Note: the PDK is modified. The flow below ran on ASAP7 with modified .lib files, in which the cells' delays, pin capacitances and power were randomly rescaled. The results are therefore not those of the original ASAP7. The other PDK files (.lef, .gds, wire RC) are unchanged.

## src/rtl/mips_bus_pkg.sv

```systemverilog
// Shared types for the Harvard bus arbiter: FSM states, requester ids and the
// all-lanes byteenable used for reads.
package mips_bus_pkg;

  typedef enum logic [1:0] {
    IDLE  = 2'd0,
    ISSUE = 2'd1,
    RESP  = 2'd2
  } arb_state_t;

  typedef enum logic {
    REQ_INSTR = 1'b0,
    REQ_DATA  = 1'b1
  } req_id_t;

  // Wide enough for any supported data width; users slice the lanes they need.
  localparam int BYTEEN_MAX_W = 64;
  localparam logic [BYTEEN_MAX_W-1:0] BYTEEN_ALL = '1;

endpackage

```

## src/rtl/harvard_bus_arbiter_if.sv

```systemverilog
// Bundle of the CPU request ports and the shared memory bus.
// master: the arbiter's view (drives completions and the memory command).
// slave:  the environment's view (CPU requesters plus the memory device).
interface harvard_bus_arbiter_if #(
  parameter int ADDR_W = 32,
  parameter int DATA_W = 32
);
  logic                  instr_req;
  logic [ADDR_W-1:0]     instr_address;
  logic [DATA_W-1:0]     instr_readdata;
  logic                  instr_done;

  logic                  data_read;
  logic                  data_write;
  logic [ADDR_W-1:0]     data_address;
  logic [DATA_W/8-1:0]   data_byteenable;
  logic [DATA_W-1:0]     data_writedata;
  logic [DATA_W-1:0]     data_readdata;
  logic                  data_done;

  logic [ADDR_W-1:0]     mem_address;
  logic                  mem_read;
  logic                  mem_write;
  logic [DATA_W/8-1:0]   mem_byteenable;
  logic [DATA_W-1:0]     mem_writedata;
  logic                  mem_waitrequest;
  logic [DATA_W-1:0]     mem_readdata;

  logic                  bus_error;

  modport master (
    input  instr_req, instr_address,
    output instr_readdata, instr_done,
    input  data_read, data_write, data_address, data_byteenable, data_writedata,
    output data_readdata, data_done,
    output mem_address, mem_read, mem_write, mem_byteenable, mem_writedata,
    input  mem_waitrequest, mem_readdata,
    output bus_error
  );

  modport slave (
    output instr_req, instr_address,
    input  instr_readdata, instr_done,
    output data_read, data_write, data_address, data_byteenable, data_writedata,
    input  data_readdata, data_done,
    input  mem_address, mem_read, mem_write, mem_byteenable, mem_writedata,
    output mem_waitrequest, mem_readdata,
    input  bus_error
  );

endinterface

```

## src/rtl/bus_timeout_counter.sv

```systemverilog
// Watchdog for a stalled bus command. Down-counter loaded with LIMIT; each
// stalled cycle decrements it, reaching zero sets a sticky error flag. The
// count holds at zero and reloads on every accepted command.
module bus_timeout_counter #(
  parameter int LIMIT = 1024
) (
  input  logic clk,
  input  logic rst_n,
  input  logic inc,
  input  logic clr,
  output logic err
);

  localparam int             CNT_W    = $clog2(LIMIT + 1);
  localparam logic [CNT_W-1:0] CNT_INIT = CNT_W'(LIMIT);
  localparam logic [CNT_W-1:0] CNT_ONE  = CNT_W'(1);

  logic [CNT_W-1:0] remain;

  // Count down stalled cycles; flag is only cleared by reset.
  always_ff @(posedge clk) begin
    if (!rst_n) begin
      remain <= CNT_INIT;
      err    <= 1'b0;
    end else if (clr) begin
      remain <= CNT_INIT;
    end else if (inc && (remain != '0)) begin
      remain <= remain - CNT_ONE;
      if (remain == CNT_ONE) err <= 1'b1;
    end
  end

endmodule

```

## src/rtl/harvard_bus_arbiter.sv

```systemverilog
// Shares one single-port memory bus between the instruction-fetch and data
// ports of the core. Arbitration mode is selected at build time:
//   HARVARD_ARB_RR_EN defined   -> round-robin on simultaneous requests
//   HARVARD_ARB_RR_EN undefined -> fixed priority, data port wins
//
// state | meaning
// IDLE  | no command on the bus; arbitrate and latch the winner's command
// ISSUE | command held on the bus until waitrequest drops
// RESP  | read accepted; capture mem_readdata and pulse the winner's done
module harvard_bus_arbiter
  import mips_bus_pkg::*;
#(
  parameter int ADDR_W         = 32,
  parameter int DATA_W         = 32,
  parameter int TIMEOUT_CYCLES = 1024
) (
  input logic                 clk,
  input logic                 rst_n,
  harvard_bus_arbiter_if.master bus
);

  localparam int BE_W = DATA_W / 8;

  arb_state_t        state;
  req_id_t           grant_q;
  req_id_t           winner;
  logic              any_req;
  logic              win_is_wr;
  logic [ADDR_W-1:0] sel_addr;
  logic              tmo_inc;
  logic              tmo_clr;
`ifdef HARVARD_ARB_RR_EN
  req_id_t           last_grant;
`endif

  // Pick the requester to serve next; a simultaneous read+write is a read.
  always_comb begin
    any_req = bus.instr_req | bus.data_read | bus.data_write;
    winner  = REQ_INSTR;
`ifdef HARVARD_ARB_RR_EN
    if (bus.instr_req && (bus.data_read || bus.data_write))
      winner = (last_grant == REQ_INSTR) ? REQ_DATA : REQ_INSTR;
    else if (bus.data_read || bus.data_write)
      winner = REQ_DATA;
`else
    if (bus.data_read || bus.data_write)
      winner = REQ_DATA;
`endif
    win_is_wr = (winner == REQ_DATA) && bus.data_write && !bus.data_read;
    sel_addr  = (winner == REQ_DATA) ? bus.data_address : bus.instr_address;
  end

  assign tmo_inc = (state == ISSUE) &&  bus.mem_waitrequest;
  assign tmo_clr = (state == ISSUE) && !bus.mem_waitrequest;

  // Arbitration FSM; every bus and completion output is a register.
  always_ff @(posedge clk) begin
    if (!rst_n) begin
      state              <= IDLE;
      grant_q            <= REQ_INSTR;
`ifdef HARVARD_ARB_RR_EN
      last_grant         <= REQ_INSTR;
`endif
      bus.mem_address    <= '0;
      bus.mem_read       <= 1'b0;
      bus.mem_write      <= 1'b0;
      bus.mem_byteenable <= '0;
      bus.mem_writedata  <= '0;
      bus.instr_readdata <= '0;
      bus.instr_done     <= 1'b0;
      bus.data_readdata  <= '0;
      bus.data_done      <= 1'b0;
    end else begin
      bus.instr_done <= 1'b0;
      bus.data_done  <= 1'b0;
      case (state)
        IDLE: begin
          if (any_req) begin
            grant_q         <= winner;
`ifdef HARVARD_ARB_RR_EN
            last_grant      <= winner;
`endif
            bus.mem_address <= sel_addr;
            if (win_is_wr) begin
              bus.mem_write      <= 1'b1;
              bus.mem_byteenable <= bus.data_byteenable;
              bus.mem_writedata  <= bus.data_writedata;
            end else begin
              bus.mem_read       <= 1'b1;
              bus.mem_byteenable <= BYTEEN_ALL[BE_W-1:0];
              bus.mem_writedata  <= '0;
            end
            state <= ISSUE;
          end
        end
        ISSUE: begin
          if (!bus.mem_waitrequest) begin
            bus.mem_address    <= '0;
            bus.mem_read       <= 1'b0;
            bus.mem_write      <= 1'b0;
            bus.mem_byteenable <= '0;
            bus.mem_writedata  <= '0;
            if (bus.mem_read) begin
              state <= RESP;
            end else begin
              // Writes only ever come from the data port.
              bus.data_done <= 1'b1;
              state         <= IDLE;
            end
          end
        end
        RESP: begin
          if (grant_q == REQ_DATA) begin
            bus.data_readdata <= bus.mem_readdata;
            bus.data_done     <= 1'b1;
          end else begin
            bus.instr_readdata <= bus.mem_readdata;
            bus.instr_done     <= 1'b1;
          end
          state <= IDLE;
        end
        default: state <= IDLE;
      endcase
    end
  end

  bus_timeout_counter #(
    .LIMIT(TIMEOUT_CYCLES)
  ) u_timeout (
    .clk  (clk),
    .rst_n(rst_n),
    .inc  (tmo_inc),
    .clr  (tmo_clr),
    .err  (bus.bus_error)
  );

endmodule

```

## src/flat_wrapper.sv

```systemverilog
// flat-port wrapper written by rule: the top's interface ports become plain ports
module harvard_bus_arbiter_flat import mips_bus_pkg::*;
#(
  parameter int ADDR_W         = 32,
  parameter int DATA_W         = 32,
  parameter int TIMEOUT_CYCLES = 1024
)
  (clk, rst_n, bus_instr_req, bus_instr_address, bus_instr_readdata, bus_instr_done, bus_data_read, bus_data_write, bus_data_address, bus_data_byteenable, bus_data_writedata, bus_data_readdata, bus_data_done, bus_mem_address, bus_mem_read, bus_mem_write, bus_mem_byteenable, bus_mem_writedata, bus_mem_waitrequest, bus_mem_readdata, bus_bus_error);
  harvard_bus_arbiter_if #(.ADDR_W(ADDR_W), .DATA_W(DATA_W)) bus_i ();
  input logic clk;
  input logic rst_n;
  input wire logic [$bits(bus_i.instr_req)-1:0] bus_instr_req;
  input wire logic [$bits(bus_i.instr_address)-1:0] bus_instr_address;
  output wire logic [$bits(bus_i.instr_readdata)-1:0] bus_instr_readdata;
  output wire logic [$bits(bus_i.instr_done)-1:0] bus_instr_done;
  input wire logic [$bits(bus_i.data_read)-1:0] bus_data_read;
  input wire logic [$bits(bus_i.data_write)-1:0] bus_data_write;
  input wire logic [$bits(bus_i.data_address)-1:0] bus_data_address;
  input wire logic [$bits(bus_i.data_byteenable)-1:0] bus_data_byteenable;
  input wire logic [$bits(bus_i.data_writedata)-1:0] bus_data_writedata;
  output wire logic [$bits(bus_i.data_readdata)-1:0] bus_data_readdata;
  output wire logic [$bits(bus_i.data_done)-1:0] bus_data_done;
  output wire logic [$bits(bus_i.mem_address)-1:0] bus_mem_address;
  output wire logic [$bits(bus_i.mem_read)-1:0] bus_mem_read;
  output wire logic [$bits(bus_i.mem_write)-1:0] bus_mem_write;
  output wire logic [$bits(bus_i.mem_byteenable)-1:0] bus_mem_byteenable;
  output wire logic [$bits(bus_i.mem_writedata)-1:0] bus_mem_writedata;
  input wire logic [$bits(bus_i.mem_waitrequest)-1:0] bus_mem_waitrequest;
  input wire logic [$bits(bus_i.mem_readdata)-1:0] bus_mem_readdata;
  output wire logic [$bits(bus_i.bus_error)-1:0] bus_bus_error;
  assign bus_i.instr_req = bus_instr_req;
  assign bus_i.instr_address = bus_instr_address;
  assign bus_instr_readdata = bus_i.instr_readdata;
  assign bus_instr_done = bus_i.instr_done;
  assign bus_i.data_read = bus_data_read;
  assign bus_i.data_write = bus_data_write;
  assign bus_i.data_address = bus_data_address;
  assign bus_i.data_byteenable = bus_data_byteenable;
  assign bus_i.data_writedata = bus_data_writedata;
  assign bus_data_readdata = bus_i.data_readdata;
  assign bus_data_done = bus_i.data_done;
  assign bus_mem_address = bus_i.mem_address;
  assign bus_mem_read = bus_i.mem_read;
  assign bus_mem_write = bus_i.mem_write;
  assign bus_mem_byteenable = bus_i.mem_byteenable;
  assign bus_mem_writedata = bus_i.mem_writedata;
  assign bus_i.mem_waitrequest = bus_mem_waitrequest;
  assign bus_i.mem_readdata = bus_mem_readdata;
  assign bus_bus_error = bus_i.bus_error;
  harvard_bus_arbiter #(.ADDR_W(ADDR_W), .DATA_W(DATA_W), .TIMEOUT_CYCLES(TIMEOUT_CYCLES)) u_core (.clk(clk), .rst_n(rst_n), .bus(bus_i));
endmodule
```

## config.mk

```make
export PLATFORM = asap7
export DESIGN_NAME = harvard_bus_arbiter_flat
export DESIGN_NICKNAME = d
export VERILOG_FILES = /design/src/rtl/mips_bus_pkg.sv /design/src/rtl/harvard_bus_arbiter_if.sv /design/src/rtl/bus_timeout_counter.sv /design/src/rtl/harvard_bus_arbiter.sv /design/src/flat_wrapper.sv
export SDC_FILE = /design/constraint.sdc
export NUM_CORES = 1
export LEC_CHECK = 0
export BUFFER_PORTS_ARGS = -buffer_cell BUFx2_ASAP7_75t_R
export CORE_UTILIZATION = 47
export CORNER = TC
export DETAILED_ROUTE_END_ITERATION = 7
export GPL_TIMING_DRIVEN = 0
export PLACE_DENSITY = 0.75
export SLEW_MARGIN = 20
export SYNTH_ARGS = -nofsm -noshare
export SYNTH_HDL_FRONTEND = slang
export SYNTH_SLANG_ARGS = --single-unit
export TC_NLDM_LIB_FILES = /design/modified/asap7sc7p5t_AO_RVT_TT_nldm_211120.lib /design/modified/asap7sc7p5t_INVBUF_RVT_TT_nldm_220122.lib /design/modified/asap7sc7p5t_OA_RVT_TT_nldm_211120.lib /design/modified/asap7sc7p5t_SIMPLE_RVT_TT_nldm_211120.lib /design/modified/asap7sc7p5t_SEQ_RVT_TT_nldm_220123.lib
```

## constraint.sdc

```tcl
# times in ps, capacitances in fF
create_clock -name clk -period 250 [get_ports clk]
set_clock_uncertainty 10 [all_clocks]
set_input_delay 12.5 -clock clk [delete_from_list [all_inputs] [get_ports clk]]
set_output_delay 12.5 -clock clk [all_outputs]
set_load 10 [all_outputs]
```

## asap7_excerpts/config.mk

```make
# Excerpt of asap7/config.mk
# A value set with ?= is a default, which the design's own settings replace.
export DONT_USE_CELLS          = *x1p*_ASAP7* *xp*_ASAP7*
export DONT_USE_CELLS          += SDF* ICG*
export IO_PLACER_H             ?= M4
export IO_PLACER_V             ?= M5
export PLACE_DENSITY ?= 0.60
export MIN_ROUTING_LAYER       ?= M2
export MIN_CLK_ROUTING_LAYER   ?= M4
export MAX_ROUTING_LAYER       ?= M7
```

## asap7_excerpts/tech.lef

```lef
# Excerpt of asap7/lef/asap7_tech_1x_201209.lef
LAYER M2
  TYPE ROUTING ;
  DIRECTION HORIZONTAL ;
  WIDTH 0.018 ;
  PITCH 0.045 0.036 ;
END M2
LAYER M3
  TYPE ROUTING ;
  DIRECTION VERTICAL ;
  PITCH 0.036 ;
  WIDTH 0.018 ;
END M3
LAYER M4
  TYPE ROUTING ;
  DIRECTION HORIZONTAL ;
  PITCH 0.048 ;
  WIDTH 0.024 ;
END M4
LAYER M5
  TYPE ROUTING ;
  DIRECTION VERTICAL ;
  PITCH 0.048 ;
  WIDTH 0.024 ;
END M5
LAYER M6
  TYPE ROUTING ;
  DIRECTION HORIZONTAL ;
  PITCH 0.064 ;
  WIDTH 0.032 ;
END M6
LAYER M7
  TYPE ROUTING ;
  DIRECTION VERTICAL ;
  PITCH 0.064 ;
  WIDTH 0.032 ;
  TYPE ROUTING ;
  DIRECTION VERTICAL ;
END M7
# Excerpt of asap7/lef/asap7sc7p5t_28_R_1x_220121a.lef
SITE asap7sc7p5t
  CLASS CORE ;
  SIZE 0.054 BY 0.270 ;
END asap7sc7p5t
```

## asap7_excerpts/setRC.tcl

```tcl
# Excerpt of asap7/setRC.tcl
# kohm/um and fF/um, for estimates until the routed wires are extracted.
set_layer_rc -layer M2 -resistance 4.62311E-02 -capacitance 1.84542E-01
set_layer_rc -layer M3 -resistance 3.63251E-02 -capacitance 1.53955E-01
set_layer_rc -layer M4 -resistance 2.03083E-02 -capacitance 1.89434E-01
set_layer_rc -layer M5 -resistance 1.93005E-02 -capacitance 1.71593E-01
set_layer_rc -layer M6 -resistance 1.18619E-02 -capacitance 1.76146E-01
set_layer_rc -layer M7 -resistance 1.25311E-02 -capacitance 1.47030E-01
set_wire_rc -signal -resistance 3.23151E-02 -capacitance 1.73323E-01
set_wire_rc -clock -resistance 5.13971E-02 -capacitance 1.44549E-01
```

## asap7_excerpts/modified/cells.lib

```liberty
/* modified .lib: these are not the original PDK's values */
/* An excerpt, not the whole library; the values are the modified ones that the flow read. It holds,
   for a selection of cell families, the type with the most instances after synthesis of run 1. Some
   cells of the worst setup path after layout of run 1 are included. Some of that path's arcs have
   their delay table, with only the index points near the path's slews and loads. Where several
   tables fit an arc's edges, the slowest sets its delay; tables that set no delay on this path are
   left out. The other tables are samples, cut to their first index points. All files have the units
   and conditions of the first. Other cells, attributes and tables are omitted. */
/* /design/modified/asap7sc7p5t_AO_RVT_TT_nldm_211120.lib (modified) */
library (asap7sc7p5t_AO_RVT_TT_nldm_211120) {
  delay_model : table_lookup;
  capacitive_load_unit (1,ff);
  leakage_power_unit : "1pW";
  time_unit : "1ps";
  voltage_unit : "1V";
  nom_voltage : 0.7;
  lu_table_template (delay_template_7x7_x1) {
    variable_1 : input_net_transition;
    variable_2 : total_output_net_capacitance;
  }
  cell (AO21x1_ASAP7_75t_R) {
    area : 0.08748;
    leakage_power () {
      value : 137.106;
    }
    pin (Y) {
      direction : output;
      function : "(A1 * A2) + (B)";
      max_capacitance : 46.08;
    }
    pin (A1) {
      direction : input;
      capacitance : 0.539344;
      rise_capacitance : 0.539344;
      fall_capacitance : 0.531055;
    }
    pin (A2) {
      direction : input;
      capacitance : 0.552919;
      rise_capacitance : 0.552919;
      fall_capacitance : 0.552522;
    }
    pin (B) {
      direction : input;
      capacitance : 0.553615;
      rise_capacitance : 0.547575;
      fall_capacitance : 0.553615;
    }
  }
  cell (AO32x1_ASAP7_75t_R) {
    area : 0.11664;
    pin (Y) {
      direction : output;
      function : "(A1 * A2 * A3) + (B1 * B2)";
      max_capacitance : 46.08;
      timing () {
        related_pin : "B2";
        timing_sense : positive_unate;
        timing_type : combinational;
        when : "(A1 * A2 * !A3 * B1)";
        cell_rise (delay_template_7x7_x1) {
          index_1 ("10, 20");
          index_2 ("1.44, 2.88");
          values ( \
            "29.7158, 36.8491", \
            "32.1246, 39.2625" \
          );
        }
      }
    }
    pin (A1) {
      direction : input;
      capacitance : 0.487327;
      rise_capacitance : 0.483556;
      fall_capacitance : 0.487327;
    }
    pin (A2) {
      direction : input;
      capacitance : 0.404366;
      rise_capacitance : 0.404366;
      fall_capacitance : 0.400787;
    }
    pin (A3) {
      direction : input;
      capacitance : 0.451367;
      rise_capacitance : 0.451367;
      fall_capacitance : 0.447219;
    }
    pin (B1) {
      direction : input;
      capacitance : 0.429759;
      rise_capacitance : 0.429759;
      fall_capacitance : 0.429746;
    }
    pin (B2) {
      direction : input;
      capacitance : 0.389099;
      rise_capacitance : 0.389099;
      fall_capacitance : 0.38361;
    }
  }
}
/* /design/modified/asap7sc7p5t_INVBUF_RVT_TT_nldm_220122.lib (modified) */
library (asap7sc7p5t_INVBUF_RVT_TT_nldm_211120) {
  lu_table_template (delay_template_7x7_x1) {
    variable_1 : input_net_transition;
    variable_2 : total_output_net_capacitance;
  }
  power_lut_template (power_template_7x7_x1) {
    variable_1 : input_transition_time;
    variable_2 : total_output_net_capacitance;
  }
  cell (BUFx2_ASAP7_75t_R) {
    area : 0.0729;
    leakage_power () {
      value : 126.876;
    }
    pin (Y) {
      direction : output;
      function : "A";
      max_capacitance : 92.16;
    }
    pin (A) {
      direction : input;
      capacitance : 0.502222;
      rise_capacitance : 0.502222;
      fall_capacitance : 0.502176;
    }
  }
  cell (BUFx6f_ASAP7_75t_R) {
    area : 0.1458;
    pin (Y) {
      direction : output;
      function : "A";
      max_capacitance : 184.32;
      timing () {
        related_pin : "A";
        timing_sense : positive_unate;
        timing_type : combinational;
        cell_rise (delay_template_7x7_x1) {
          index_1 ("10, 20, 40, 80");
          index_2 ("2.88, 5.76");
          values ( \
            "22.3311, 25.6175", \
            "26.8267, 30.0998", \
            "33.606, 36.9794", \
            "42.8499, 46.3816" \
          );
        }
      }
    }
    pin (A) {
      direction : input;
      capacitance : 1.1307;
      rise_capacitance : 1.12959;
      fall_capacitance : 1.1307;
    }
  }
  cell (INVx1_ASAP7_75t_R) {
    area : 0.04374;
    leakage_power () {
      value : 81.8541;
    }
    pin (Y) {
      direction : output;
      function : "!A";
      max_capacitance : 46.08;
      timing () {
        related_pin : "A";
        timing_sense : negative_unate;
        timing_type : combinational;
        cell_rise (delay_template_7x7_x1) {
          index_1 ("5, 10, 20");
          index_2 ("0.72, 1.44");
          values ( \
            "6.00922, 8.56189", \
            "7.56844, 10.1058", \
            "10.0861, 13.2837" \
          );
        }
      }
      internal_power () {
        related_pin : "A";
        rise_power (power_template_7x7_x1) {
          index_1 ("5, 10, 20");
          index_2 ("0.72, 1.44, 2.88");
          values ( \
            "0.124008, 0.127252, 0.129444", \
            "0.118562, 0.121623, 0.12256", \
            "0.116652, 0.118587, 0.122434" \
          );
        }
      }
    }
    pin (A) {
      direction : input;
      capacitance : 0.508341;
      rise_capacitance : 0.508341;
      fall_capacitance : 0.508111;
    }
  }
}
/* /design/modified/asap7sc7p5t_OA_RVT_TT_nldm_211120.lib (modified) */
library (asap7sc7p5t_OA_RVT_TT_nldm_211120) {
  lu_table_template (delay_template_7x7_x1) {
    variable_1 : input_net_transition;
    variable_2 : total_output_net_capacitance;
  }
  power_lut_template (power_template_7x7_x1) {
    variable_1 : input_transition_time;
    variable_2 : total_output_net_capacitance;
  }
  cell (OA21x2_ASAP7_75t_R) {
    area : 0.10206;
    leakage_power () {
      value : 179.6;
    }
    pin (Y) {
      direction : output;
      function : "(A1 * B) + (A2 * B)";
      max_capacitance : 92.16;
      timing () {
        related_pin : "A1";
        timing_sense : positive_unate;
        timing_type : combinational;
        cell_rise (delay_template_7x7_x1) {
          index_1 ("5, 10");
          index_2 ("1.44, 2.88, 5.76");
          values ( \
            "21.0349, 24.7127, 31.0961", \
            "22.5516, 26.2269, 32.6024" \
          );
        }
      }
      internal_power () {
        related_pin : "B";
        when : "(!A1 * A2)";
        rise_power (power_template_7x7_x1) {
          index_1 ("5, 10, 20");
          index_2 ("1.44, 2.88");
          values ( \
            "0.154469, 0.161933", \
            "0.151176, 0.158415", \
            "0.147454, 0.150806" \
          );
        }
      }
    }
    pin (A1) {
      direction : input;
      capacitance : 0.52695;
      rise_capacitance : 0.519788;
      fall_capacitance : 0.52695;
    }
    pin (A2) {
      direction : input;
      capacitance : 0.555646;
      rise_capacitance : 0.554728;
      fall_capacitance : 0.555646;
    }
    pin (B) {
      direction : input;
      capacitance : 0.544021;
      rise_capacitance : 0.544021;
      fall_capacitance : 0.536855;
    }
  }
}
/* /design/modified/asap7sc7p5t_SIMPLE_RVT_TT_nldm_211120.lib (modified) */
library (asap7sc7p5t_SIMPLE_RVT_TT_nldm_211120) {
  lu_table_template (delay_template_7x7_x1) {
    variable_1 : input_net_transition;
    variable_2 : total_output_net_capacitance;
  }
  cell (AND2x2_ASAP7_75t_R) {
    area : 0.08748;
    leakage_power () {
      value : 241.155;
    }
    pin (Y) {
      direction : output;
      function : "(A * B)";
      max_capacitance : 92.16;
      timing () {
        related_pin : "B";
        timing_sense : positive_unate;
        timing_type : combinational;
        cell_rise (delay_template_7x7_x1) {
          index_1 ("20, 40");
          index_2 ("1.44, 2.88");
          values ( \
            "30.1126, 34.5861", \
            "36.482, 41.0649" \
          );
        }
      }
    }
    pin (A) {
      direction : input;
      capacitance : 0.376994;
      rise_capacitance : 0.376994;
      fall_capacitance : 0.36668;
    }
    pin (B) {
      direction : input;
      capacitance : 0.410531;
      rise_capacitance : 0.410299;
      fall_capacitance : 0.410531;
    }
  }
  cell (AND4x2_ASAP7_75t_R) {
    area : 0.11664;
    pin (Y) {
      direction : output;
      function : "(A * B * C * D)";
      max_capacitance : 92.16;
      timing () {
        related_pin : "B";
        timing_sense : positive_unate;
        timing_type : combinational;
        cell_rise (delay_template_7x7_x1) {
          index_1 ("10, 20");
          index_2 ("5.76, 11.52");
          values ( \
            "59.7259, 76.026", \
            "62.468, 78.7648" \
          );
        }
      }
    }
    pin (A) {
      direction : input;
      capacitance : 0.4634;
      rise_capacitance : 0.462645;
      fall_capacitance : 0.4634;
    }
    pin (B) {
      direction : input;
      capacitance : 0.429901;
      rise_capacitance : 0.429901;
      fall_capacitance : 0.421373;
    }
    pin (C) {
      direction : input;
      capacitance : 0.427973;
      rise_capacitance : 0.427973;
      fall_capacitance : 0.418419;
    }
    pin (D) {
      direction : input;
      capacitance : 0.441336;
      rise_capacitance : 0.441336;
      fall_capacitance : 0.43144;
    }
  }
  cell (NAND2x1_ASAP7_75t_R) {
    area : 0.08748;
    leakage_power () {
      value : 157.837;
    }
    pin (Y) {
      direction : output;
      function : "(!A) + (!B)";
      max_capacitance : 46.08;
      timing () {
        related_pin : "A";
        timing_sense : negative_unate;
        timing_type : combinational;
        cell_rise (delay_template_7x7_x1) {
          index_1 ("5, 10, 20");
          index_2 ("0.72, 1.44, 2.88");
          values ( \
            "11.7261, 15.0757, 21.6088", \
            "13.6645, 17.124, 23.6353", \
            "17.7983, 21.1926, 27.7846" \
          );
        }
      }
    }
    pin (A) {
      direction : input;
      capacitance : 1.0595;
      rise_capacitance : 1.0595;
      fall_capacitance : 1.02075;
    }
    pin (B) {
      direction : input;
      capacitance : 1.05965;
      rise_capacitance : 1.05806;
      fall_capacitance : 1.05965;
    }
  }
  cell (NOR2x1_ASAP7_75t_R) {
    area : 0.08748;
    leakage_power () {
      value : 81.2422;
    }
    pin (Y) {
      direction : output;
      function : "(!A * !B)";
      max_capacitance : 46.08;
      timing () {
        related_pin : "A";
        timing_sense : negative_unate;
        timing_type : combinational;
        cell_rise (delay_template_7x7_x1) {
          index_1 ("5, 10");
          index_2 ("0.72, 1.44");
          values ( \
            "9.4011, 12.243", \
            "10.9242, 13.7885" \
          );
        }
      }
    }
    pin (A) {
      direction : input;
      capacitance : 0.771047;
      rise_capacitance : 0.742082;
      fall_capacitance : 0.771047;
    }
    pin (B) {
      direction : input;
      capacitance : 0.783229;
      rise_capacitance : 0.783229;
      fall_capacitance : 0.781327;
    }
  }
  cell (OR3x1_ASAP7_75t_R) {
    area : 0.08748;
    leakage_power () {
      value : 109.653;
    }
    pin (Y) {
      direction : output;
      function : "(A) + (B) + (C)";
      max_capacitance : 46.08;
      timing () {
        related_pin : "A";
        timing_sense : positive_unate;
        timing_type : combinational;
        cell_rise (delay_template_7x7_x1) {
          index_1 ("5, 10, 20");
          index_2 ("0.72, 1.44, 2.88");
          values ( \
            "10.6438, 13.092, 17.7446", \
            "11.9843, 14.4279, 19.0878", \
            "14.2843, 16.7338, 21.3989" \
          );
        }
      }
    }
    pin (A) {
      direction : input;
      capacitance : 0.473207;
      rise_capacitance : 0.473207;
      fall_capacitance : 0.47153;
    }
    pin (B) {
      direction : input;
      capacitance : 0.44245;
      rise_capacitance : 0.433394;
      fall_capacitance : 0.44245;
    }
    pin (C) {
      direction : input;
      capacitance : 0.442678;
      rise_capacitance : 0.432778;
      fall_capacitance : 0.442678;
    }
  }
}
/* /design/modified/asap7sc7p5t_SEQ_RVT_TT_nldm_220123.lib (modified) */
library (asap7sc7p5t_SEQ_RVT_TT_nldm_220123) {
  lu_table_template (delay_template_7x7) {
    variable_1 : input_net_transition;
    variable_2 : total_output_net_capacitance;
  }
  power_lut_template (passive_power_template_7x1) {
    variable_1 : input_transition_time;
  }
  cell (DFFHQNx1_ASAP7_75t_R) {
    area : 0.2916;
    leakage_power () {
      value : 344.606;
    }
    pin (QN) {
      direction : output;
      function : "IQN";
      max_capacitance : 46.08;
      timing () {
        related_pin : "CLK";
        timing_sense : non_unate;
        timing_type : rising_edge;
        cell_rise (delay_template_7x7) {
          index_1 ("10, 20, 40");
          index_2 ("2.88, 5.76");
          values ( \
            "48.528, 59.0395", \
            "51.1024, 61.6149", \
            "55.3753, 65.8843" \
          );
        }
      }
    }
    pin (CLK) {
      direction : input;
      capacitance : 0.550694;
      rise_capacitance : 0.550382;
      fall_capacitance : 0.550694;
      internal_power () {
        when : "(!D * !QN)";
        fall_power (passive_power_template_7x1) {
          index_1 ("5, 10");
          values ( \
            "0.407424, 0.404988" \
          );
        }
      }
    }
    pin (D) {
      direction : input;
      capacitance : 0.648234;
      rise_capacitance : 0.648234;
      fall_capacitance : 0.644619;
    }
    ff (IQN,IQNN) {
      clocked_on : "CLK";
      next_state : "!D";
    }
  }
}
```

# results with the modified .lib
Yosys cells after proc, flatten, opt, wreduce, memory -nomap -nowiden
Index checks and enable logic that the tools add are counted.

storage, ports and cells
  bits in registers = 151
  latch bits = 0
  memory bits (writable) = 0
  bits in read-only memories = 0
  input bits = 138
  output and inout port bits = 137
  logic and storage cells = 75
  memories kept = 0

cells by class
  add/sub/neg operators = 1
  multiply operators = 0
  divide/modulo/power cells = 0
  magnitude comparators = 0
  eq/ne operators = 7
  shift-type cells = 0
  mux-type cells = 28
  bitwise operators = 5
  reductions and logical operators = 21

operators by type and width
  kind                                                                     number
  32-bit two-way mux                                                       5
  32-bit one-hot mux with 2 select lines                                   2
  4-bit two-way mux                                                        3
  11-bit by 1-bit equality test with 1-bit output, second input constant   1
  11-bit nonzero test                                                      1
  11-bit by 1-bit subtractor with 11-bit output, second input constant     1
  1-bit two-way mux                                                        10
  2-bit AND reduction                                                      5
  4-bit one-hot mux with 2 select lines                                    1
  4-bit AND reduction                                                      2
  2-bit two-way mux                                                        3
  1-bit one-hot mux with 2 select lines                                    3
  3-bit AND reduction                                                      2
  1-bit logical AND                                                        5
  2-bit by 1-bit inequality test with 1-bit output, second input constant  2
  2-bit inequality test, second input constant                             2
  2-bit one-hot mux with 2 select lines                                    1
  1-bit NOT                                                                3
  2-bit by 1-bit equality test with 1-bit output, second input constant    1
  2-bit equality test, second input constant                               1
  1-bit zero test                                                          2
  2-bit zero test                                                          1
  1-bit OR                                                                 2
  2-bit nonzero test                                                       1
  other kinds (2)                                                          2

Longest topological paths before layout
Gate-level depths: netlist of run 1.

  depth in word-level cells = 7
  depth in mapped cells = 7
  mapped depth without buffers = 4

Hierarchy
A second synthesis of run 1 with hierarchy kept.

second synthesis, totals
  cell total of the unflattened synthesis = 894
  area total of the unflattened synthesis = 107.805 µm²

modules (own cells, without submodules)
  module               instances  cells each  area each (µm²)
  harvard_bus_arbiter  1          831         99.217
  bus_timeout_counter  1          63          8.588

Worst setup path before layout of run 1
OpenSTA, ideal clock, no wires.

  path type = register to register
  start point = register u_core.u_timeout.remain[2]
  end point = register u_core.u_timeout.remain[7]
  setup time = 14.3 ps
  arrival time = 238.0 ps
  data required time = 225.7 ps
  path slack = -12.3 ps
  cell stages (with the launch flop) = 5
  clock period less this slack = 262.3 ps
  cell sequence = DFFHQNx1 > AND4x2 > AND4x2 > AND5x2 > OA21x2

between the ends
  cells in the longest elaborated chain, start to end = 2
  elaborated cells on any way between the ends = 3

RTL lines
  item                                                                                                   RTL line                   text
  start: declaration                                                                                     bus_timeout_counter.sv:18  logic [CNT_W-1:0] remain;
  start signal: assignment                                                                               bus_timeout_counter.sv:28  remain <= remain - CNT_ONE;
  parallel branches: the longest is 2 deep, another holds 11-bit by 1-bit subtractor with 11-bit output  n/a

Parallel ways; which one is timed is not known.
A chain may end at the register's enable or synchronous reset.

Final worst setup path of run 1
  start point = register u_core.state[1]
  end point = register, netlist name u_core.bus.mem_writedata[21]

between the ends
  cells in the longest elaborated chain, start to end = 3
  elaborated cells on any way between the ends = 7

RTL lines
  item                                                                               RTL line                    text
  start: declaration                                                                 harvard_bus_arbiter.sv:24   arb_state_t state;
  start signal: assignment                                                           harvard_bus_arbiter.sv:59   state <= IDLE;
  start signal: assignment                                                           harvard_bus_arbiter.sv:93   state <= ISSUE;
  start signal: assignment                                                           harvard_bus_arbiter.sv:104  state <= RESP;
  2-bit by 1-bit equality test with 1-bit output or 2-bit zero test (tied branches)  harvard_bus_arbiter.sv:76   case (state)
  2-bit inequality test (no source line) (tied with other cells)                     n/a
  3-bit AND reduction (no source line)                                               n/a

Parallel ways exist; a longest one is shown, timed or not.

Cells and area after synthesis of run 1, for the excerpt's cell types
instances and area
  library cell                   number  area (µm²)
  DFFHQNx1                       151     44.032
  INVx1                          150     6.561
  BUFx2                          77      5.613
  OA21x2                         73      7.450
  NAND2x1                        72      6.299
  AND2x2                         64      5.599
  AO21x1                         38      3.324
  AO32x1                         32      3.732
  BUFx6f                         11      1.604
  OR3x1                          7       0.612
  AND4x2                         3       0.350
  NOR2x1                         3       0.262
  types not in the excerpt (18)  183     19.216
  all cells                      864     104.655

Worst setup path after layout of run 1, arc by arc
Extracted parasitics: loads include the wires, and delays are computed at the effective capacitance, not at the whole load.

start of the path
  path type = register to register
  launch clock arrival = 118.9 ps

arc by arc
  library cell  arc      edges       wire delay to the input (ps)  slew at the input (ps)  fanout  output load (fF)  arc delay (ps)  arrival at the output (ps)
  DFFHQNx1      CLK->QN  rise->rise  0.0                           25.2                    3       3.10              52.9            171.8
  BUFx6f        A->Y     rise->rise  0.2                           31.2                    7       4.26              32.0            204.0
  AND4x2        B->Y     rise->rise  0.7                           15.7                    7       11.11             75.0            279.8
  BUFx6f        A->Y     rise->rise  2.6                           77.4                    5       3.86              43.3            325.6
  AO32x1        B2->Y    rise->rise  0.9                           17.2                    1       1.52              31.8            358.3
  AND2x2        B->Y     rise->rise  0.2                           22.0                    1       1.55              31.0            389.6

end of the path
  arrival time = 389.8 ps
  data required time = 346.2 ps
  path slack = -43.6 ps

# results with the modified .lib
==> run metrics, run 1 <==
status=complete, but fails checks; failing checks=negative setup slack; cell with the most instances after synthesis=DFFHQNx1; fin nets=between 1500 and 2000; complex-gate fraction of the synthesized area=0.2278; clock sink total=151; clk slew on worst S/H paths=about 25 ps; io pins=275; die area=286.4 µm²; largest net degree at the start of global routing=17; drt wl/cell=between 2 and 2.5 µm; die width=~17 µm; Worst Hold Class=in -> reg; Finished Layout Cells=1675; Async S/R FF share, synth=0; gr usage total=0.1265; count of different cell masters after synthesis=30; number of global-route vias before repair=slightly below 10000; CP peak stage delay=75 ps; R2R cell count=5; relative slew slack=0.7478; RSZ-0062 raised after global routing=yes; Fillers=779; Synth Flop Type=DFFHQNx1; fraction of layout cells with a size suffix above 1=0.6886; crit end category=flop; Synthesis Warnings=1; CTS HTree Levels=4; Top Family by Delay on Critical Path=simple AND/OR/NAND/NOR gates; CP bufs+invs=2; Adder-Cell Fraction of Synth Area=0; hpwl dp=1936 µm; number of synthesized register bits=151; reg-to-reg endpoint=u_core.bus.mem_writedata[21]; RR Startpoint=u_core.state[1]; Clock Latency Late Sink=between 100 and 150 ps; Slowest cell on crit path=AND4x2; syn nets=between 1000 and 1500; mapped cell area=104.7 µm²; CTS tree=built; slew of the pin with the lowest slew margin=80.69 ps; total congestion overflow=0; area grow syn2layout=66.68%; Final Cycle Share=1.175; DR pass1 iterations=4; hold path cells=5; Final Hold Fails=0; total CTS buffers=17; final core occ=0.8057; total wire length=3698 µm; Iteration-0 DRC Markers=179; Post-synth top cells=DFFHQNx1 (151), INVx1 (150), BUFx2 (77); placed cell count=1245; Design Power=between 1500 and 2000 µW; Hold Crit Endpoint=u_core.u_timeout.remain[8]; Mapped Cells=864; worst endpoint data arrival time=390 ps; DR vias=10960; row count=54; Setup TNS=-2373 ps; XOR/XNOR Fraction of Synth Area=0; Simple-Gate Fraction of Synth Area=0.1858; global-route wire length before repair=4686 µm; Clock Tree Buf Depth=2; smallest hold slack=around 2.3 ps; post-layout min period=293.6 ps; routability cong.=0.5662; final setup violation count=133; top cells by area, synth=DFFHQNx1 (42%), OA211x2 (7.5%), OA21x2 (7.1%), INVx1 (6.3%), NAND2x1 (6.0%); crit-path max FO=7; Power Dens Cells=9453 nW/µm²; Peak VDD IR=about 4.3 mV; largest family of logic cells by synthesized area=compound AO/OA/AOI/OAI gates; ANT cells=0; Leakage=0.2288 µW; Max Cap Violations=0; Core Region=216.5 µm²; Crit Path Class=reg -> reg; data required time of the critical path=346 ps; critical hold path startpoint=bus_mem_waitrequest; Port Buffer Count=273; Critical Path, Cell by Cell=BUFx6f -> AND4x2 -> BUFx6f -> AO32x1 -> AND2x2; # DRC=0; flop2flop setup slack=-44 ps; Initial Utilization=0.4834; setup ws final=-43.64 ps; post-synth top area share=0.4207; Avg Cell Area, Syn=0.1211 µm²; Setup crit start kind=flop; Routed Antenna Nets=0; Die H=16.92 µm; register area share after synthesis=0.4207; Vias/cell=6.544; Fmax=3.405 GHz; Final Max Tran Viols=0; most used cell, CP=BUFx6f; dominant cell type by area after synthesis=DFFHQNx1; Root Buffer=BUFx4
cell families after synthesis:
group | Yosys count
and+or+nand+nor | 215
AOI/OAI and AO/OA | 220
buffers and inverters | 278
DFF | 151
routing by layer:
metal,global-route usage,routed length [µm]
M7,0,2
M6,0,1
M5,0.03857,189
M4,0.06103,446
M3,0.2627,1928
M2,0.2542,1129
metrics by stage:
stage | worst slack (ps) | area [µm²]
final | -43.64 | 174.4
after global routing | -41.84 | 174.4
after CTS | -24.22 | 159.3
after detailed placement | -35.71 | 128.4
after global placement | -36.49 | 128.4
after floorplan | -6.626 | 105.3
timing repair:
item	in CTS	in global routing
gates cloned	9	2
hold buffers	259	120
gates resized for setup	126	206
setup endpoints to repair	195	275
pin swaps	30	36
setup buffers	15	20
endpoints found under the hold margin	150	86
worst register-to-register path: cells and delay by family, from the launching register on:
| family | cells | stage delay, ps |
|---|---|---|
| flops | 1 | 53 |
| compound gates | 1 | 33 |
| simple gates | 2 | 107 |
| buf+inv | 2 | 78 |
report_power, final:
part	switching [µW]	internal, µW	leakage, µW
registers	12.6	534	0.0501
clock network	350	283	0.00881
logic	256	213	0.170
total	619	1030	0.229
cells in the final DEF (no fill, tap or decap), drive strengths merged:
master   count
OA211       67
AND4         6
OR5          2
AND3        51
OAI21        2
AND5         6
CKINVDC      9
AO32        32
NOR2         4
BUF        818
AO31         2
AO21        39
OR3          8
OA31         1
AOI21        3
AND2        64
INV        154
NAND2       72
DFFHQN     151
OAI22        1
OR4          2
OA21        73
registers in the layout, summed over array words and instances (netlist names):
name and flops:
u_core.bus.mem_writedata 32, u_core.grant_q 1, u_core.u_timeout.err 1, u_core.bus.mem_write 1
u_core.bus.instr_done 1, u_core.bus.mem_byteenable 4, u_core.state 2, u_core.bus.data_readdata 32
u_core.bus.mem_read 1, u_core.bus.mem_address 32, u_core.u_timeout.remain 11, u_core.bus.data_done 1
u_core.bus.instr_readdata 32
final cells by class:
class                      instances  area, µm²  area share
multi-input combinational        435      45.11      0.2586
buffer                           100      10.44     0.05985
sequential                       151      44.03      0.2524
clock inverter                    12      3.324     0.01906
clock buffer                      20      3.864     0.02215
timing repair buffer             698      57.84      0.3316
tap                              108      3.149     0.01805
inverter                         151      6.678     0.03828
how the worst max path moves through the flow:
| stage | from | end | slack [ps] | cells past startpoint |
|---|---|---|---|---|
| after detailed placement | u_core.state[1] | u_core.bus.mem_writedata[26] | -36 | 5 |
| after floorplan | u_core.state[1] | u_core.bus.mem_writedata[25] | -7 | 5 |
| final | u_core.state[1] | u_core.bus.mem_writedata[21] | -44 | 5 |
| after global routing | u_core.state[1] | u_core.bus.mem_writedata[21] | -42 | 5 |
| after global placement | u_core.state[1] | u_core.bus.mem_writedata[27] | -36 | 5 |
| after CTS | u_core.state[1] | u_core.bus.mem_writedata[20] | -24 | 5 |
No activity file was read; power rests on OpenSTA's default activity.
==> run 2, diff against run 1 <==
REMOVE_ABC_BUFFERS = 1   (was not set)
# results with the modified .lib
==> run metrics, run 2 (synthesized netlist as in run 1, its figures left out) <==
status=complete, but fails checks (unchanged); failing checks=negative setup slack (unchanged); placed cell count=1133 (was 1245); gr usage total=0.1264 (was 0.1265); DR pass1 iterations=4 (unchanged); Worst Hold Class=in -> reg (unchanged); Max Cap Violations=0 (unchanged); die area=286.4 µm² (unchanged); most frequent cells in the layout=BUFx2 (519), DFFHQNx1 (150), INVx1 (145), BUFx3 (112), OA21x2 (73) (was BUFx2 (580), DFFHQNx1 (151), INVx1 (146), BUFx3 (115), OA21x2 (73)); crit-path max FO=7 (unchanged); fraction of layout cells with a size suffix above 1=0.6788 (was 0.6886); Finished Layout Cells=1618 (was 1675); setup ws final=-30.30 ps (was -43.64 ps); Iteration-0 DRC Markers=242 (was 179); clock sink total=151 (unchanged); Clock Tree Buf Depth=2 (unchanged); total wire length=3914 µm (was 3698 µm); Crit Path Class=reg -> reg (unchanged); final setup violation count=121 (was 133); combinational share of power=0.283 (was 0.284); clk slew on worst S/H paths=28 ps (was 25 ps); CTS tree=built (unchanged); die width=16.92 µm (unchanged); clock network power share=0.389 (was 0.384); Leakage=0.2239 µW (was 0.2288 µW); hpwl dp=1683 µm (was 1936 µm); Routed Antenna Nets=0 (unchanged); CTS HTree Levels=4 (unchanged); area grow syn2layout=62.96% (was 66.68%); DR vias=11050 (was 10960); Peak VDD IR=4.493 mV (was 4.253 mV); io pins=275 (unchanged); switching share of power=0.3915 (was 0.3754); # DRC=0 (unchanged); slew of the pin with the lowest slew margin=170.0 ps (was 80.69 ps); worst endpoint data arrival time=378 ps (was 390 ps); Core Region=216.5 µm² (unchanged); P_sw=653.2 µW (was 619.0 µW); number of global-route vias before repair=9009 (was 9713); Fillers=743 (was 779); Die H=16.92 µm (unchanged); routability cong.=0.5602 (was 0.5662); Critical Path, Cell by Cell=INVx1 -> OR3x2 -> BUFx12f -> BUFx12f -> BUFx12f -> BUFx12f -> NAND2x2 -> OA211x2 (was BUFx6f -> AND4x2 -> BUFx6f -> AO32x1 -> AND2x2); relative slew slack=0.4686 (was 0.7478); Slowest cell on crit path=DFFHQNx1 (was AND4x2); fin nets=1635 (was 1692); Vias/cell=6.828 (was 6.544); largest net degree at the start of global routing=60 (was 17); most used cell, CP=BUFx12f (was BUFx6f); RSZ-0062 raised after global routing=yes (unchanged); row count=54 (unchanged); data required time of the critical path=347 ps (was 346 ps); Int Pwr=1015 µW (was 1030 µW); Final Hold Fails=0 (unchanged); Design Power=1669 µW (was 1649 µW); post-layout min period=280.3 ps (was 293.6 ps); Port Buffer Count=274 (was 273); Power Dens Cells=9784 nW/µm² (was 9453 nW/µm²); ANT cells=0 (unchanged); total congestion overflow=0 (unchanged); Final Max Tran Viols=0 (unchanged); CP peak stage delay=54 ps (was 75 ps); Flop pwr share=0.328 (was 0.332); most common cell after layout, fill and taps aside=BUFx2 (unchanged); Setup crit start kind=flop (unchanged); Final Cycle Share=1.121 (was 1.175); global-route wire length before repair=4627 µm (was 4686 µm); Fmax=3.568 GHz (was 3.405 GHz); total CTS buffers=17 (unchanged); crit end category=flop (unchanged); drt wl/cell=2.419 µm (was 2.208 µm); Root Buffer=BUFx4 (unchanged); Initial Utilization=0.4834 (unchanged); Clock Latency Late Sink=120 ps (about the same)
[run 2: changes by cell type in the layout (fill, tap and decap cells not counted), moves of 2 or more]
cell          previous run  this run
AND2x2                  63        61
AND2x4                   1         4
AO21x1                  38        40
AO21x2                   1         8
BUFx12f                 17        11
BUFx16f                  0         4
BUFx2                  580       519
BUFx3                  115       112
BUFx6f                  55        48
CKINVDCx5p33             5         3
INVx6                    1         5
NAND2x1                 49        44
NAND2x2                 23        28
[run 2: layout make-up]
class,count,area [µm²],share of cell area
Timing Repair Buffer,728,62.84,0.3685
Multi-Input combinational cell,448,46.80,0.2744
Sequential cell,151,44.05,0.2583
Inverter,151,6.707,0.03933
Clock inverter,15,3.630,0.02129
Clock buffer,17,3.368,0.01975
Tap cell,108,3.149,0.01847
[run 2: power by group through the flow]
stage                     registers, µW  logic (µW)  clock network, µW
after detailed placement            570         321                  0
final                               547         472                649
after CTS                           546         396                643
after global placement              570         318                  0
after floorplan                     569         231                  0
after global routing                548         485                670
[run 2: worst max-delay path: cells and delay by family, from the launching register on]
kind	cells	cell delay (ps)
flip-flops	1	54
AND/OR/NAND/NOR	2	50
AO/OA/AOI/OAI	1	28
buffers and inverters	5	120
[run 2: worst paths after layout]
path                                             startpoint                       endpoint  slack [ps]  depth (start not counted)
worst max-delay path                         u_core.grant_q  u_core.bus.instr_readdata[26]         -30                          8
worst min-delay path                  bus_data_writedata[0]    u_core.bus.mem_writedata[0]           5                          6
worst max register to register               u_core.grant_q  u_core.bus.instr_readdata[26]         -30                          8
worst min register to register  u_core.u_timeout.remain[10]    u_core.u_timeout.remain[10]          36                          1
[run 2: stage by stage]
stage	area, µm²	utilization	TNS, ps	worst slack [ps]	hold slack, ps
floorplan	93.94	-	-7255	-83.58	7.769
global placement	117.1	0.5407	-25259	-211.5	36.00
detailed placement	119.8	0.5535	-17950	-197.3	36.66
CTS	151.6	0.7003	-1195	-21.40	-47.90
global route	170.5	0.7877	-2271	-33.50	-2.201
finish	170.5	0.7877	-1973	-30.30	4.702
[run 2: metal layers]
metal	vias to the layer above	wire [µm]	GRT usage
M3	1109	1998	0.2556
M7	-	0	0
M1	4069	-	-
M2	5700	1164	0.2656
M5	0	178	0.03658
M6	0	0	0
M4	169	573	0.05979
[run 2: timing repair]
action                                  in CTS  in global routing
pin swaps                                   12                 30
hold buffers                               242                142
endpoints found under the setup margin     207                256
gates resized for setup                    120                210
gates cloned                                13                  7
hold endpoints to repair                   151                 81
setup buffers                               25                 26
==> run 3, diff against run 2 <==
GPL_TIMING_DRIVEN = not set   (was 0)
SLEW_MARGIN = not set   (was 20)
TNS_END_PERCENT = 20   (was not set)
# results with the modified .lib
==> run metrics, run 3 (synthesized netlist as in run 1, its figures left out) <==
flop2flop setup slack=-13 ps (was -30 ps); area grow syn2layout=52.61% (was 62.96%); Port Buffer Count=274 (unchanged); total wire length=3248 µm (was 3914 µm); status=complete, but fails checks (unchanged); gr usage total=0.1167 (was 0.1264); ANT cells=0 (unchanged); row count=54 (unchanged); io pins=275 (unchanged); CTS tree=built (unchanged); relative slew slack=0.6578 (was 0.4686); Top Family by Delay on Critical Path=buffers and inverters (unchanged); DR pass1 iterations=5 (was 4); data required time of the critical path=352 ps (was 347 ps); most used cell, CP=BUFx6f (was BUFx12f); hpwl dp=1756 µm (was 1683 µm); Setup crit start kind=flop (unchanged); Peak VDD IR=4.476 mV (was 4.493 mV); Vias/cell=6.570 (was 6.828); Routed Antenna Nets=0 (unchanged); die width=16.92 µm (unchanged); Initial Utilization=0.4834 (unchanged); Clock Tree Buf Depth=2 (unchanged); number of global-route vias before repair=8775 (was 9009); Clock Latency Late Sink=119 ps (was 120 ps); clock sink total=151 (unchanged); Fmax=3.800 GHz (was 3.568 GHz); routing usage on M3=0.2284 (was 0.2556); worst endpoint data arrival time=365 ps (was 378 ps); Setup Fix Bufs, Post-CTS=0 (was 25); Iteration-0 DRC Markers=218 (was 242); final core occ=0.7376 (was 0.7877); Final Max Tran Viols=0 (unchanged); die area=286.4 µm² (unchanged); total congestion overflow=0 (unchanged); clk slew on worst S/H paths=26 ps (was 28 ps); largest net degree at the start of global routing=52 (was 60); Most Crowded Layer GR=M2 (unchanged); Power Dens Cells=10150 nW/µm² (was 9784 nW/µm²); Design Power=1621 µW (was 1669 µW); CP peak stage delay=55 ps (was 54 ps); post-layout min period=263.1 ps (was 280.3 ps); Slowest cell on crit path=DFFHQNx1 (unchanged); drt wl/cell=2.064 µm (was 2.419 µm); crit end category=flop (unchanged); Crit Path Class=reg -> reg (unchanged); fraction of layout cells with a size suffix above 1=0.6473 (was 0.6788); Leakage=0.1969 µW (was 0.2239 µW); failing checks=negative setup slack (unchanged); Root Buffer=BUFx4 (unchanged); most frequent cells in the layout=BUFx2 (517), DFFHQNx1 (151), INVx1 (149), BUFx3 (136), OA21x2 (73) (was BUFx2 (519), DFFHQNx1 (150), INVx1 (145), BUFx3 (112), OA21x2 (73)); fin nets=1591 (was 1635); CTS HTree Levels=4 (unchanged); setup ws final=-13.13 ps (was -30.30 ps); DR vias=10340 (was 11050); most common cell after layout, fill and taps aside=BUFx2 (unchanged); Final Cycle Share=1.053 (was 1.121); Finished Layout Cells=1574 (was 1618); crit-path max FO=16 (was 7); Die H=16.92 µm (unchanged); global-route wire length before repair=4351 µm (was 4627 µm); total CTS buffers=17 (unchanged); Critical Path, Cell by Cell=BUFx6f -> INVx2 -> OR3x2 -> BUFx6f -> AO32x1 -> AND2x2 (was INVx1 -> OR3x2 -> BUFx12f -> BUFx12f -> BUFx12f -> BUFx12f -> NAND2x2 -> OA211x2); M2 usage in global routing=0.2534 (was 0.2656); CP bufs+invs=3 (was 5); slew of the pin with the lowest slew margin=109.5 ps (was 170.0 ps); Core Region=216.5 µm² (unchanged); final setup violation count=46 (was 121); routability cong.=0.5685 (was 0.5602); Max Cap Violations=0 (unchanged); Final Hold Fails=0 (unchanged); RSZ-0062 raised after global routing=yes (unchanged); Worst Hold Class=in -> reg (unchanged); placed cell count=1161 (was 1133); # DRC=0 (unchanged); M4 Use GR=0.05801 (was 0.05979)
## run 3: routing by layer
metal	routed length, µm	vias up	share of wire
M1	-	3957	-
M6	2	2	0.00062
M3	1598	902	0.49
M2	1069	5337	0.33
M4	450	139	0.14
M7	3	-	0.00092
M5	124	4	0.038
## run 3: area by class of cell
cell class              instances  area (µm²)
clock buffers                  22       4.330
clock inverters                10       2.362
fillers                       829       56.80
inverters                     151       6.634
multi-input cells             435       43.40
flip-flops and latches        151       44.03
well taps                     108       3.149
repair buffers                697       55.80
## run 3: power by group
part           internal [µW]  switching, µW
clock network            298            334
logic                    199            244
registers                534           11.9
total                   1030            590
## run 3: stage by stage
stage | area, µm² | setup TNS, ps | setup slack, ps | hold WS [ps]
after floorplan | 93.94 | -7255 | -83.58 | 7.769
after global placement | 121.9 | 0 | 3.474 | 36.06
after detailed placement | 121.9 | 0 | 2.232 | 36.05
after CTS | 147.0 | -18.16 | -1.714 | -46.78
after global routing | 159.7 | -537.7 | -15.13 | 0.7577
final | 159.7 | -204.7 | -13.13 | 3.639
## run 3: worst paths after layout
kind | start | end | cells past startpoint
hold reg to reg | u_core.u_timeout.remain[10] | u_core.u_timeout.remain[10] | 1
setup reg to reg | u_core.state[1] | u_core.bus.mem_writedata[23] | 6
setup / recovery | u_core.state[1] | u_core.bus.mem_writedata[23] | 6
hold / removal | bus_data_byteenable[3] | u_core.bus.mem_byteenable[3] | 6
## run 3: worst min-delay path, cell delays in order
cell and delay [ps]:
BUFx2 21, BUFx2 25, BUFx2 24, BUFx2 24, OR3x1 20, AND3x1 19
## run 3: repair_timing
action,in CTS,in global routing
setup endpoints to repair,105,192
hold buffers,240,139
pin swaps,4,2
hold endpoints to repair,151,73
gates cloned,0,2
resized for setup,64,114
